--- src/rtl/stim_frame_sequencer_if.sv ---
// Handshake bundle between sample source, sequencer and datapath.
// master = sequencer side, slave = source/datapath side.
interface stim_frame_sequencer_if #(
  parameter int DATA_W = 10
);
  logic              src_valid;
  logic [DATA_W-1:0] src_data;
  logic              src_eof;
  logic              src_ready;
  logic              out_valid;
  logic [DATA_W-1:0] out_data;
  logic              out_sop;
  logic              out_eop;
  logic              out_ready;

  modport master (
    input  src_valid,
    input  src_data,
    input  src_eof,
    input  out_ready,
    output src_ready,
    output out_valid,
    output out_data,
    output out_sop,
    output out_eop
  );

  modport slave (
    output src_valid,
    output src_data,
    output src_eof,
    output out_ready,
    input  src_ready,
    input  out_valid,
    input  out_data,
    input  out_sop,
    input  out_eop
  );
endinterface

--- src/rtl/stim_frame_sequencer.sv ---
// Groups source samples into sop/eop frames with gaps, eof padding, abort.
// Ports: clk, rst_n (sync, low); start/abort pulses; num_frames and
// gap_cycles latched at start; bus = source in / datapath out handshakes;
// busy, done, frames_sent, short_frame (sticky), stall_cnt (saturating).
module stim_frame_sequencer #(
  parameter int DATA_W    = 10,
  parameter int FRAME_LEN = 16,
  parameter int GAP_W     = 8,
  parameter int CNT_W     = 16
) (
  input  logic             clk,
  input  logic             rst_n,
  input  logic             start,
  input  logic             abort,
  input  logic [CNT_W-1:0] num_frames,
  input  logic [GAP_W-1:0] gap_cycles,
  stim_frame_sequencer_if.master bus,
  output logic             busy,
  output logic             done,
  output logic [CNT_W-1:0] frames_sent,
  output logic             short_frame,
  output logic [7:0]       stall_cnt
);

  localparam int IDX_W = $clog2(FRAME_LEN + 1);
  localparam logic [IDX_W-1:0] LAST =
    IDX_W'(FRAME_LEN - 1);
  localparam logic [IDX_W-1:0] FULL =
    IDX_W'(FRAME_LEN);

  typedef enum logic [2:0] {
    S_IDLE,
    S_RUN,
    S_GAP,
    S_PAD,
    S_DONE
  } state_t;

  state_t            state_q, state_d;
  logic [IDX_W-1:0]  idx_q, idx_d;
  logic [CNT_W-1:0]  nfr_q, nfr_d;
  logic [GAP_W-1:0]  gap_q, gap_d;
  logic [GAP_W-1:0]  gcnt_q, gcnt_d;
  logic [CNT_W-1:0]  fs_q, fs_d;
  logic              short_q, short_d;
  logic [7:0]        stall_q, stall_d;
  logic              ov_q, ov_d;
  logic [DATA_W-1:0] od_q, od_d;
  logic              sop_q, sop_d;
  logic              eop_q, eop_d;

  logic take;
  logic room;
  logic src_rdy;
  logic src_xfer;
  logic eop_xfer;
  logic last_frame;

  assign busy = (state_q == S_RUN) |
                (state_q == S_GAP) |
                (state_q == S_PAD);
  assign done = (state_q == S_DONE);

  assign frames_sent = fs_q;
  assign short_frame = short_q;
  assign stall_cnt   = stall_q;

  assign take     = ov_q & bus.out_ready;
  assign room     = ~ov_q | bus.out_ready;
  assign src_rdy  = (state_q == S_RUN) &
                    ~bus.src_eof &
                    room &
                    (idx_q < FULL);
  assign src_xfer = src_rdy & bus.src_valid;
  assign eop_xfer = take & eop_q;

  // Frame just handed off is the last programmed one.
  assign last_frame = (nfr_q != '0) &&
                      (fs_q + CNT_W'(1) == nfr_q);

  assign bus.src_ready = src_rdy;
  assign bus.out_valid = ov_q;
  assign bus.out_data  = od_q;
  assign bus.out_sop   = sop_q;
  assign bus.out_eop   = eop_q;

  always_ff @(posedge clk) begin
    if (!rst_n) begin
      state_q <= S_IDLE;
      idx_q   <= '0;
      nfr_q   <= '0;
      gap_q   <= '0;
      gcnt_q  <= '0;
      fs_q    <= '0;
      short_q <= 1'b0;
      stall_q <= '0;
      ov_q    <= 1'b0;
      od_q    <= '0;
      sop_q   <= 1'b0;
      eop_q   <= 1'b0;
    end else begin
      state_q <= state_d;
      idx_q   <= idx_d;
      nfr_q   <= nfr_d;
      gap_q   <= gap_d;
      gcnt_q  <= gcnt_d;
      fs_q    <= fs_d;
      short_q <= short_d;
      stall_q <= stall_d;
      ov_q    <= ov_d;
      od_q    <= od_d;
      sop_q   <= sop_d;
      eop_q   <= eop_d;
    end
  end

  always_comb begin
    state_d = state_q;
    idx_d   = idx_q;
    nfr_d   = nfr_q;
    gap_d   = gap_q;
    gcnt_d  = gcnt_q;
    fs_d    = fs_q;
    short_d = short_q;
    stall_d = stall_q;
    ov_d    = ov_q;
    od_d    = od_q;
    sop_d   = sop_q;
    eop_d   = eop_q;

    // Holding register empties on handoff;
    // a same-cycle load below refills it.
    if (take) begin
      ov_d = 1'b0;
    end

    unique case (state_q)
      S_IDLE, S_DONE: begin
        if (start && !abort) begin
          nfr_d   = num_frames;
          gap_d   = gap_cycles;
          fs_d    = '0;
          short_d = 1'b0;
          stall_d = '0;
          idx_d   = '0;
          state_d = S_RUN;
        end
      end

      S_RUN: begin
        if (src_xfer) begin
          ov_d  = 1'b1;
          od_d  = bus.src_data;
          sop_d = (idx_q == '0);
          eop_d = (idx_q == LAST);
          idx_d = idx_q + IDX_W'(1);
        end
        // Only gaps inside a frame count;
        // waiting for a frame's first sample is not a stall.
        if (idx_q != '0 && idx_q < FULL &&
            !bus.src_eof && !bus.src_valid &&
            room && stall_q != 8'hFF) begin
          stall_d = stall_q + 8'd1;
        end
        if (eop_xfer) begin
          fs_d  = fs_q + CNT_W'(1);
          idx_d = '0;
          if (last_frame) begin
            state_d = S_DONE;
          end else if (gap_q != '0) begin
            gcnt_d  = gap_q;
            state_d = S_GAP;
          end
        end else if (bus.src_eof) begin
          if (idx_q == '0 && !ov_q) begin
            state_d = S_DONE;
          end else if (idx_q != '0 &&
                       idx_q < FULL) begin
            short_d = 1'b1;
            state_d = S_PAD;
          end
        end
      end

      S_GAP: begin
        gcnt_d = gcnt_q - GAP_W'(1);
        if (gcnt_q <= GAP_W'(1)) begin
          state_d = S_RUN;
        end
      end

      S_PAD: begin
        // Any real sample still held drains
        // first, then zeros fill the frame.
        if (room && idx_q < FULL) begin
          ov_d  = 1'b1;
          od_d  = '0;
          sop_d = 1'b0;
          eop_d = (idx_q == LAST);
          idx_d = idx_q + IDX_W'(1);
        end
        if (eop_xfer) begin
          fs_d    = fs_q + CNT_W'(1);
          idx_d   = '0;
          state_d = S_DONE;
        end
      end

      default: begin
        state_d = S_IDLE;
      end
    endcase

    // Abort drops any unsent sample;
    // a frame whose eop went out this
    // cycle still counts.
    if (abort && busy) begin
      state_d = S_DONE;
      ov_d    = 1'b0;
      od_d    = '0;
      sop_d   = 1'b0;
      eop_d   = 1'b0;
      idx_d   = '0;
    end
  end

endmodule

--- src/flat_wrapper.sv ---
// flat-port wrapper written by rule: the top's interface ports become plain ports
module stim_frame_sequencer_flat 
#(
  parameter int DATA_W    = 10,
  parameter int FRAME_LEN = 16,
  parameter int GAP_W     = 8,
  parameter int CNT_W     = 16
)
  (clk, rst_n, start, abort, num_frames, gap_cycles, busy, done, frames_sent, short_frame, stall_cnt, bus_src_valid, bus_src_data, bus_src_eof, bus_out_ready, bus_src_ready, bus_out_valid, bus_out_data, bus_out_sop, bus_out_eop);
  stim_frame_sequencer_if #(.DATA_W(DATA_W)) bus_i ();
  input  logic clk;
  input  logic rst_n;
  input  logic start;
  input  logic abort;
  input  logic [CNT_W-1:0] num_frames;
  input  logic [GAP_W-1:0] gap_cycles;
  output logic busy;
  output logic done;
  output logic [CNT_W-1:0] frames_sent;
  output logic short_frame;
  output logic [7:0] stall_cnt;
  input wire logic [$bits(bus_i.src_valid)-1:0] bus_src_valid;
  input wire logic [$bits(bus_i.src_data)-1:0] bus_src_data;
  input wire logic [$bits(bus_i.src_eof)-1:0] bus_src_eof;
  input wire logic [$bits(bus_i.out_ready)-1:0] bus_out_ready;
  output wire logic [$bits(bus_i.src_ready)-1:0] bus_src_ready;
  output wire logic [$bits(bus_i.out_valid)-1:0] bus_out_valid;
  output wire logic [$bits(bus_i.out_data)-1:0] bus_out_data;
  output wire logic [$bits(bus_i.out_sop)-1:0] bus_out_sop;
  output wire logic [$bits(bus_i.out_eop)-1:0] bus_out_eop;
  assign bus_i.src_valid = bus_src_valid;
  assign bus_i.src_data = bus_src_data;
  assign bus_i.src_eof = bus_src_eof;
  assign bus_i.out_ready = bus_out_ready;
  assign bus_src_ready = bus_i.src_ready;
  assign bus_out_valid = bus_i.out_valid;
  assign bus_out_data = bus_i.out_data;
  assign bus_out_sop = bus_i.out_sop;
  assign bus_out_eop = bus_i.out_eop;
  stim_frame_sequencer #(.DATA_W(DATA_W), .FRAME_LEN(FRAME_LEN), .GAP_W(GAP_W), .CNT_W(CNT_W)) u_core (.clk(clk), .rst_n(rst_n), .start(start), .abort(abort), .num_frames(num_frames), .gap_cycles(gap_cycles), .bus(bus_i), .busy(busy), .done(done), .frames_sent(frames_sent), .short_frame(short_frame), .stall_cnt(stall_cnt));
endmodule
--- config.mk ---
export PLATFORM = asap7
export DESIGN_NAME = stim_frame_sequencer_flat
export DESIGN_NICKNAME = d
export VERILOG_FILES = /design/src/rtl/stim_frame_sequencer_if.sv /design/src/rtl/stim_frame_sequencer.sv /design/src/flat_wrapper.sv
export SDC_FILE = /design/constraint.sdc
export NUM_CORES = 1
export LEC_CHECK = 0
export BUFFER_PORTS_ARGS = -buffer_cell BUFx4_ASAP7_75t_R
export CAP_MARGIN = 20
export CORE_ASPECT_RATIO = 0.8
export CORE_MARGIN = 1.5
export CORE_UTILIZATION = 58
export CORNER = TC
export DETAILED_ROUTE_END_ITERATION = 7
export PLACE_DENSITY = 0.9
export SLEW_MARGIN = 20
export SYNTH_ARGS = -nofsm -noshare
export SYNTH_HDL_FRONTEND = slang
export SYNTH_SLANG_ARGS = --single-unit
--- constraint.sdc ---
# times in ps, capacitances in fF
create_clock -name clk -period 440 [get_ports clk]
set_input_delay 132 -clock clk [delete_from_list [all_inputs] [get_ports clk]]
set_output_delay 132 -clock clk [all_outputs]
set_load 1 [all_outputs]
==> results of run 1 <==
cell families (layout without fill, tap and decap cells):
family,count (synthesis),count (layout),synth area share [%]
simple gates,219,219,28.9
compound gates,150,150,23.7
buf+inv,96,178,7.57
flops,78,78,32.5
xor+xnor,31,31,7.11
fa+ha+maj,1,1,0.188
power breakdown:
group | internal, mW | total, mW | switching [mW]
logic | 0.165 | 0.325 | 0.159
clock network | 0.137 | 0.214 | 0.0769
registers | 0.251 | 0.282 | 0.0310
layer usage:
| layer | track usage [%] | vias to the layer above |
|---|---|---|
| M2 | 23.0 | 2868 |
| M6 | 0 | 0 |
| M4 | 3.54 | 55 |
| M5 | 2.27 | 0 |
| M1 | - | 2136 |
| M7 | 0 | - |
| M3 | 17.6 | 411 |
layout make-up:
cell class              instances  area [sq um]  area share [%]
clock buffers                  16          2.96            3.60
multi-input cells             401          41.9            50.9
flip-flops and latches         78          22.7            27.7
well taps                      70          2.04            2.48
repair buffers                 98          9.81            11.9
inverters                      64          2.80            3.40
flip-flops by register name, indices dropped and copies added (netlist names):
register              cells
u_core.bus.out_data      10
u_core.bus.out_eop        1
u_core.bus.out_sop        1
u_core.bus.out_valid      1
u_core.frames_sent       16
u_core.gap_q              8
u_core.gcnt_q             8
u_core.idx_q              5
u_core.nfr_q             16
u_core.short_frame        1
u_core.stall_cnt          8
u_core.state_q            3
worst min-delay path by stage:
stage | startpoint | end | slack, ps | cells past startpoint
2_1_floorplan | u_core.short_frame$_SDFFE_PN0P_ | u_core.short_frame$_SDFFE_PN0P_ | 57 | 1
3_3_place_gp | u_core.short_frame$_SDFFE_PN0P_ | u_core.short_frame$_SDFFE_PN0P_ | 61 | 1
3_5_place_dp | u_core.short_frame$_SDFFE_PN0P_ | u_core.short_frame$_SDFFE_PN0P_ | 62 | 1
4_1_cts | u_core.short_frame$_SDFFE_PN0P_ | u_core.short_frame$_SDFFE_PN0P_ | 62 | 1
5_1_grt | u_core.short_frame$_SDFFE_PN0P_ | u_core.short_frame$_SDFFE_PN0P_ | 65 | 1
6_report | u_core.short_frame$_SDFFE_PN0P_ | u_core.short_frame$_SDFFE_PN0P_ | 62 | 1
Yosys cell counts (all sizes together) (4+ instances only):
library cell / instances / area (sq um)
NOR2: 45 / 3.94
OR2: 13 / 1.14
AO21: 34 / 2.99
OA211: 41 / 4.78
AOI211: 4 / 0.700
OA21: 34 / 3.47
XOR2: 11 / 1.76
INV: 64 / 2.80
DFFHQN: 78 / 22.7
NAND3: 4 / 0.642
OR4: 12 / 1.22
NAND2: 42 / 3.67
XNOR2: 20 / 3.21
AND5: 8 / 0.933
BUF: 32 / 2.49
AOI21: 13 / 1.52
OR3: 26 / 2.27
OAI21: 12 / 1.40
AND3: 28 / 2.45
AO32: 5 / 0.583
AND4: 10 / 1.02
AND2: 27 / 2.36
stage by stage:
step | total power, mW | instance area, sq um | hold slack (ps)
global placement | 0.607 | 79.3 | 60.8
detailed placement | 0.612 | 79.3 | 62.2
global route | 0.844 | 82.2 | 64.9
floorplan | 0.567 | 69.9 | 56.8
finish | 0.820 | 82.2 | 61.9
CTS | 0.818 | 82.2 | 62.1
==> flow_summary.ini, run 1 <==
[outcome]
outcome = completed

[route]
m2_length_um = 587
route.m4.wl_um = 186
dr.pass1.iters = 4
drc = 0
drt-initial-drc-count = 182
route.m3.wl_um = 682
viasPerCell = 7.52
maxUsedRoutingLayer = M5
wl_per_cell_um = 2.06
drt-total-wl_um = 1500
vias = 5470
ant_nets = 0

[logic_synthesis]
syn_avg_cell_area_sq_um = 0.122
syn-num-nets = 616
netlist_area_sq_um = 69.9
ys_seq_elements = 78
synthCells = 575
ys_seq_area_share_pct = 32.5
synth_ff_type = DFFHQNx1
yosys_warnings = 1
synthArstFlopShare_pct = 0
synth_cell_types = 34

[sta]
fin_ws_ps = 15.9
fmax_mhz = 2360
finalHoldViolCount = 0
finalCriticalPeriod_ps = 424
worst_slew_pin_slew_ps = 120
timing.final.crit_share_pct = 96.4
fin_skew_ps = 4.68
rsz0062_at_grt = false
maxSlewHeadroom_pct = 62.5
fin_setup_tns_ps = 0
drv_slew = 0
finalSetupViolations = 0

[cts]
clk_latency_ps = 65
cts_buffer_depth = 2
holdBufCountCts = 0
cts.sinks = 78
path_clk_slew_ps = 26
post-cts-setup-buffers = 0
cts_buffers = 9
cts-root-buf = BUFx4
cts_resized = 0
tritoncts = built
cts_htree_levels = 3

[die]
rows = 35
core_sq_um = 116
die_h_um = 12.8
die_area_sq_um = 196
initial_core_util_pct = 60.4
num_io_pins = 82
fp.dieW_um = 15.3

[run]
drv_cap = 0

[power]
leakagePower_nw = 85.2
ir_worst_vdd_uv = 2840
p_per_area_nw_per_um2 = 9970

[worst_setup_path]
worst-path-max-fanout = 5
reg2reg_slack_ps = 16
crit_start = u_core.frames_sent[9]$_SDFFE_PN0P_
path_cells = OR4x1 > OR4x1 > OR4x1 > XOR2x2 > OR5x1 > OA21x2 > AO21x2 > AO32x1
endpoint = u_core.gcnt_q[2]$_SDFFE_PN0P_
cp_num_cells = 8
crit_family = simple AND/OR/NAND/NOR gates
critPathArrivalTime_ps = 485
critPathKind = register to register
crit_path_top_delay_cell = DFFHQNx1
cpMostUsedCell = OR4x1
required_ps = 501
rr_worst_depth = 8
reg2reg_from = u_core.frames_sent[9]$_SDFFE_PN0P_
crit_path_end_kind = register
critical-path-max-stage-delay_ps = 71
crit_path_start_kind = register
crit_buf_inv = 0
timing.rr.end = u_core.gcnt_q[2]$_SDFFE_PN0P_

[finish]
areaGrowthSynthToFinish_pct = 17.6
final_common_cell = BUFx4
antenna_cells = 0
final_cell_mix = 90 x BUFx4, 78 x DFFHQNx1, 64 x INVx1
nets = 693
drive_gt1_share_pct = 40.2
postLayoutCoreUtil_pct = 71.0
layoutNonFillerInstCount = 727
n_fill_cell = 570

[placed_design]
dp_hpwl_um = 1150
port_buffers = 81
dp_cells = 711
gp_congestion = 0.588
dp_slack_ps = 28.6

[global_routing]
grt_overflow = 0
grt_max_degree = 53
track_usage_pct = 9.49
grt_pass1_vias = 4986
grt_pass1_wl_um = 2450

[min_path]
min_path_type = register to register
(Power assumes the default switching activity.)
==> inputs of run 2 (changes only) <==
==> constraint.sdc (replaced) <==
# times in ps, capacitances in fF
create_clock -name clk -period 440 [get_ports clk]
set_input_delay 88 -clock clk [delete_from_list [all_inputs] [get_ports clk]]
set_output_delay 88 -clock clk [all_outputs]
set_load 1 [all_outputs]
==> run 2 against run 1 <==
First-iteration DRC count down 32%. Clock skew up 0.65 ps. Hold slack worse by 6.1 ps. Sequential cell count unchanged. Critical endpoint unchanged. Largest cell class unchanged. Largest power group unchanged.
==> flow_summary.ini, run 2 (synthesized netlist as in run 1, its figures left out) <==
[route]
vias = 5557
drt-initial-drc-count = 124
viasPerCell = 7.68
ant_nets = 0
route.m3.wl_um = 704
dr.pass1.iters = 4
drc = 0
m2_length_um = 603
route.m4.wl_um = 199
wl_per_cell_um = 2.13
drt-total-wl_um = 1550

[cts]
cts_htree_levels = 3
holdBufCountCts = 0
post-cts-setup-buffers = 0
cts-root-buf = BUFx4
cts_resized = 0
path_clk_slew_ps = 30
cts_buffer_depth = 2
cts.sinks = 78
tritoncts = built
cts_buffers = 9
clk_latency_ps = 67

[power]
power_frac_comb_pct = 39.4
leakagePower_nw = 84.7
p_int_mw = 0.547
p_per_area_nw_per_um2 = 10000
netSwitchingFraction_pct = 33.6
p_clk_share_pct = 26.4
power_frac_seq_pct = 34.2
ir_worst_vdd_uv = 2770
switchingPower_mw = 0.277

[placed_design]
dp_cells = 708
port_buffers = 81
gp_congestion = 0.580
post_dp_cell_area_sq_um = 79.0
dp_hpwl_um = 1160

[sta]
finalSetupViolations = 0
fin_skew_ps = 5.33
timing.final.crit_share_pct = 95.5
maxSlewHeadroom_pct = 62.7
finalCriticalPeriod_ps = 420
finalHoldViolCount = 0
fin_setup_tns_ps = 0
fmax_mhz = 2380
rsz0062_at_grt = false
worst_slew_pin_slew_ps = 119
drv_slew = 0

[finish]
final_common_cell = BUFx4
stdcell_area_sq_um = 82.2
n_fill_cell = 563
layoutNonFillerInstCount = 724
nets = 690
drive_gt1_share_pct = 39.9
seq_area_sq_um = 22.7
antenna_cells = 0
multiInputGateArea_sq_um = 41.9
areaGrowthSynthToFinish_pct = 17.6
final_cell_mix = 90 x BUFx4, 78 x DFFHQNx1, 64 x INVx1

[worst_setup_path]
critical-path-max-stage-delay_ps = 70
crit_path_start_kind = register
timing.rr.end = u_core.gcnt_q[2]$_SDFFE_PN0P_
crit_buf_inv = 0
crit_path_top_delay_cell = DFFHQNx1
cpMostUsedCell = OR4x1
reg2reg_slack_ps = 20
critPathArrivalTime_ps = 482
crit_path_end_kind = register
rr_worst_depth = 8
crit_family = simple AND/OR/NAND/NOR gates
worst-path-max-fanout = 5
critPathKind = register to register
path_cells = OR4x1 > OR4x1 > OR4x1 > XOR2x2 > OR5x1 > OA21x2 > AO21x2 > AO32x1
reg2reg_from = u_core.frames_sent[9]$_SDFFE_PN0P_
required_ps = 502

[global_routing]
grt_overflow = 0
grt_pass1_wl_um = 2430
track_usage_pct = 9.54
grt_max_degree = 53
grt_pass1_vias = 5051

[run]
drv_cap = 0

[die]
rows = 35
num_io_pins = 82
die_h_um = 12.8
core_sq_um = 116
die_area_sq_um = 196
initial_core_util_pct = 60.4
fp.dieW_um = 15.3

[outcome]
outcome = completed

[min_path]
min_path_type = input port to register
holdPathEnd = u_core.nfr_q[4]$_SDFFE_PN0P_
worst_hold_startpoint = num_frames[4]
hold_path_depth = 2
## run 2: layer usage
| layer | vias up | GRT usage [%] | share of wire, % |
|---|---|---|---|
| M4 | 50 | 3.69 | 13 |
| M6 | 0 | 0 | 0 |
| M5 | 0 | 2.21 | 2.5 |
| M7 | - | 0 | 0 |
| M1 | 2130 | - | - |
| M3 | 404 | 18.1 | 46 |
| M2 | 2973 | 22.6 | 39 |
## run 2: power groups by stage
stage	Clock (mW)	Combinational, mW	Sequential (mW)
4_1_cts	0.218	0.322	0.281
5_1_grt	0.225	0.338	0.284
3_3_place_gp	0	0.316	0.290
3_5_place_dp	0	0.320	0.291
6_report	0.218	0.325	0.282
2_1_floorplan	0	0.286	0.281
## run 2: worst max path at each step
stage | start | endpoint | slack, ps | depth (start not counted)
6_report | u_core.frames_sent[9]$_SDFFE_PN0P_ | u_core.gcnt_q[2]$_SDFFE_PN0P_ | 20 | 8
5_1_grt | u_core.frames_sent[9]$_SDFFE_PN0P_ | u_core.gcnt_q[2]$_SDFFE_PN0P_ | 14 | 8
3_5_place_dp | u_core.frames_sent[9]$_SDFFE_PN0P_ | u_core.state_q[2]$_SDFFE_PN0P_ | 30 | 8
2_1_floorplan | u_core.frames_sent[1]$_SDFFE_PN0P_ | u_core.state_q[2]$_SDFFE_PN0P_ | 24 | 9
3_3_place_gp | u_core.frames_sent[9]$_SDFFE_PN0P_ | u_core.state_q[2]$_SDFFE_PN0P_ | 39 | 8
4_1_cts | u_core.frames_sent[9]$_SDFFE_PN0P_ | u_core.gcnt_q[2]$_SDFFE_PN0P_ | 23 | 8
## run 2: metrics by stage
stage | power, mW | util [%] | setup WS, ps | hold WS [ps]
4_1_cts | 0.822 | 71.0 | 23.3 | 55.7
3_5_place_dp | 0.611 | 68.2 | 30.4 | 59.6
3_3_place_gp | 0.606 | 68.2 | 39.1 | 59.9
5_1_grt | 0.847 | 71.0 | 13.7 | 52.8
6_report | 0.825 | 71.0 | 20.0 | 55.7
2_1_floorplan | 0.567 | - | 24.1 | 56.8
## run 2: cell type report
type / count / share of cell area (%)
clock inverters: 3 / 0.674
well taps: 70 / 2.48
multi-input cells: 401 / 50.9
repair buffers: 95 / 11.6
flip-flops and latches: 78 / 27.7
clock buffers: 13 / 3.24
inverters: 64 / 3.40
## run 2: worst reg2reg max path, delay by kind of cell (launching register included)
family                    cells  stage delay [ps]
xor gates and xnor gates      1               33
AOI/OAI and AO/OA             3               94
DFF                           1               70
and+or+nand+nor               4              218
==> inputs of run 3 (changes only) <==
CORE_UTILIZATION = 40   (was 58)
CTS_CLUSTER_SIZE = 40   (was default)
GPL_TIMING_DRIVEN = 1   (was default)
PLACE_DENSITY = 0.69   (was 0.9)
==> run 3 against run 2 <==
Clock power fell by 28%. Routed wire length is 1.7% higher. Register-to-register slack barely moved. Core utilization shrank 23 points. Via count fell by 1.2%. Sequential cell count is the same. Non-clock buffer count rose by 2. Critical path type unchanged. Critical endpoint unchanged. Largest cell class unchanged.
==> flow_summary.ini, run 3 (synthesized netlist as in run 1, its figures left out) <==
[worst_setup_path]
critPathArrivalTime_ps = 481
crit_path_top_delay_cell = OR4x1
crit_path_end_kind = register
required_ps = 501
path_cells = OR4x1 > OR4x1 > OR4x1 > XOR2x2 > OR5x1 > OA21x2 > AO21x2 > AO32x1
crit_family = simple AND/OR/NAND/NOR gates
worst-path-max-fanout = 6
crit_buf_inv = 0
crit_path_start_kind = register
critPathKind = register to register
cpMostUsedCell = OR4x1
critical-path-max-stage-delay_ps = 64

[route]
wl_per_cell_um = 2.12
dr.pass1.iters = 4
viasPerCell = 7.40
ant_nets = 0
drt-initial-drc-count = 116
drc = 0
vias = 5492
drt-total-wl_um = 1570

[die]
initial_core_util_pct = 40.9
num_io_pins = 82
die_area_sq_um = 264
core_sq_um = 171
fp.dieW_um = 17.8
die_h_um = 14.8
rows = 43

[sta]
worst_slew_pin_slew_ps = 129
finalSetupViolations = 0
drv_slew = 0
fmax_mhz = 2380
holdWs_ps = 57.5
finalCriticalPeriod_ps = 421
fin_skew_ps = 4.41
rsz0062_at_grt = false
maxSlewHeadroom_pct = 59.7
fin_setup_tns_ps = 0
finalHoldViolCount = 0
timing.final.crit_share_pct = 95.6

[placed_design]
dp_cells = 726
dp_hpwl_um = 1190
port_buffers = 81
gp_congestion = 0.569

[cts]
holdBufCountCts = 0
cts_resized = 0
cts_buffers = 9
post-cts-setup-buffers = 0
cts_htree_levels = 3
path_clk_slew_ps = 26
cts.sinks = 78
clk_latency_ps = 66
cts-root-buf = BUFx4
tritoncts = built
cts_buffer_depth = 2

[global_routing]
grt_max_degree = 53
track_usage_pct = 7.24
grt_overflow = 0
grt_pass1_vias = 4994
grt_pass1_wl_um = 2550

[run]
drv_cap = 0

[finish]
final_cell_mix = 90 x BUFx4, 78 x DFFHQNx1, 64 x INVx1
areaGrowthSynthToFinish_pct = 16.8
n_fill_cell = 879
drive_gt1_share_pct = 40.1
nets = 692
antenna_cells = 0
multiInputGateArea_sq_um = 41.9
final_common_cell = BUFx4
seq_area_sq_um = 22.7
layoutNonFillerInstCount = 742

[outcome]
outcome = completed

[power]
leakagePower_nw = 83.3
ir_worst_vdd_uv = 3180
p_per_area_nw_per_um2 = 9340

[min_path]
min_path_type = input port to register
-- run 3: changes by cell type in the layout (fill, tap and decap cells not counted), sizes merged --
cell	change
INV	+1
BUF	+2
CKINVDC	-1
-- run 3: per-layer routing --
layer,vias to the layer above,GRT usage [%],part of all wire (%),wire length (um)
M2,2972,17.9,43,672
M3,321,12.9,45,707
M4,63,2.26,8.3,130
M5,2,2.51,3.9,61
M6,0,0,0,0
M1,2134,-,-,-
M7,-,0,0,0
-- run 3: worst reg2reg max path: stages (launching register included) --
cell and delay [ps]:
DFFHQNx1 57, OR4x1 62, OR4x1 64, OR4x1 58
XOR2x2 34, OR5x1 46, OA21x2 30, AO21x2 31
AO32x1 33
-- run 3: worst paths after layout --
path | startpoint | to | slack, ps | cells after the start
hold / removal | num_frames[13] | u_core.nfr_q[13]$_SDFFE_PN0P_ | 57 | 2
hold reg to reg | u_core.short_frame$_SDFFE_PN0P_ | u_core.short_frame$_SDFFE_PN0P_ | 64 | 1
setup reg to reg | u_core.frames_sent[3]$_SDFFE_PN0P_ | u_core.gcnt_q[2]$_SDFFE_PN0P_ | 19 | 8
setup / recovery | u_core.frames_sent[3]$_SDFFE_PN0P_ | u_core.gcnt_q[2]$_SDFFE_PN0P_ | 19 | 8
-- run 3: layout make-up --
| type | count | share of cell area (%) |
|---|---|---|
| clock buffer | 13 | 2.13 |
| multi-input combinational | 401 | 51.3 |
| clock inverter | 3 | 0.304 |
| timing repair buffer | 97 | 11.9 |
| inverter | 64 | 3.43 |
| tap | 86 | 3.07 |
| sequential | 78 | 27.9 |
-- run 3: power breakdown --
group / total (mW) / switching (mW) / internal [mW]
sequential: 0.282 / 0.0314 / 0.251
clock: 0.156 / 0.0782 / 0.0779
combinational: 0.324 / 0.159 / 0.165
total: 0.763 / 0.269 / 0.494
-- run 3: through the flow --
| step | cell area [sq um] | power [mW] | worst slack, ps | util, % |
|---|---|---|---|---|
| floorplan | 69.9 | 0.567 | 24.1 | - |
| global placement | 79.7 | 0.610 | 38.1 | 46.5 |
| CTS | 81.6 | 0.763 | 22.7 | 47.7 |
| detailed placement | 79.7 | 0.614 | 30.2 | 46.5 |
| finish | 81.6 | 0.763 | 19.4 | 47.7 |
| global route | 81.6 | 0.789 | 11.6 | 47.7 |
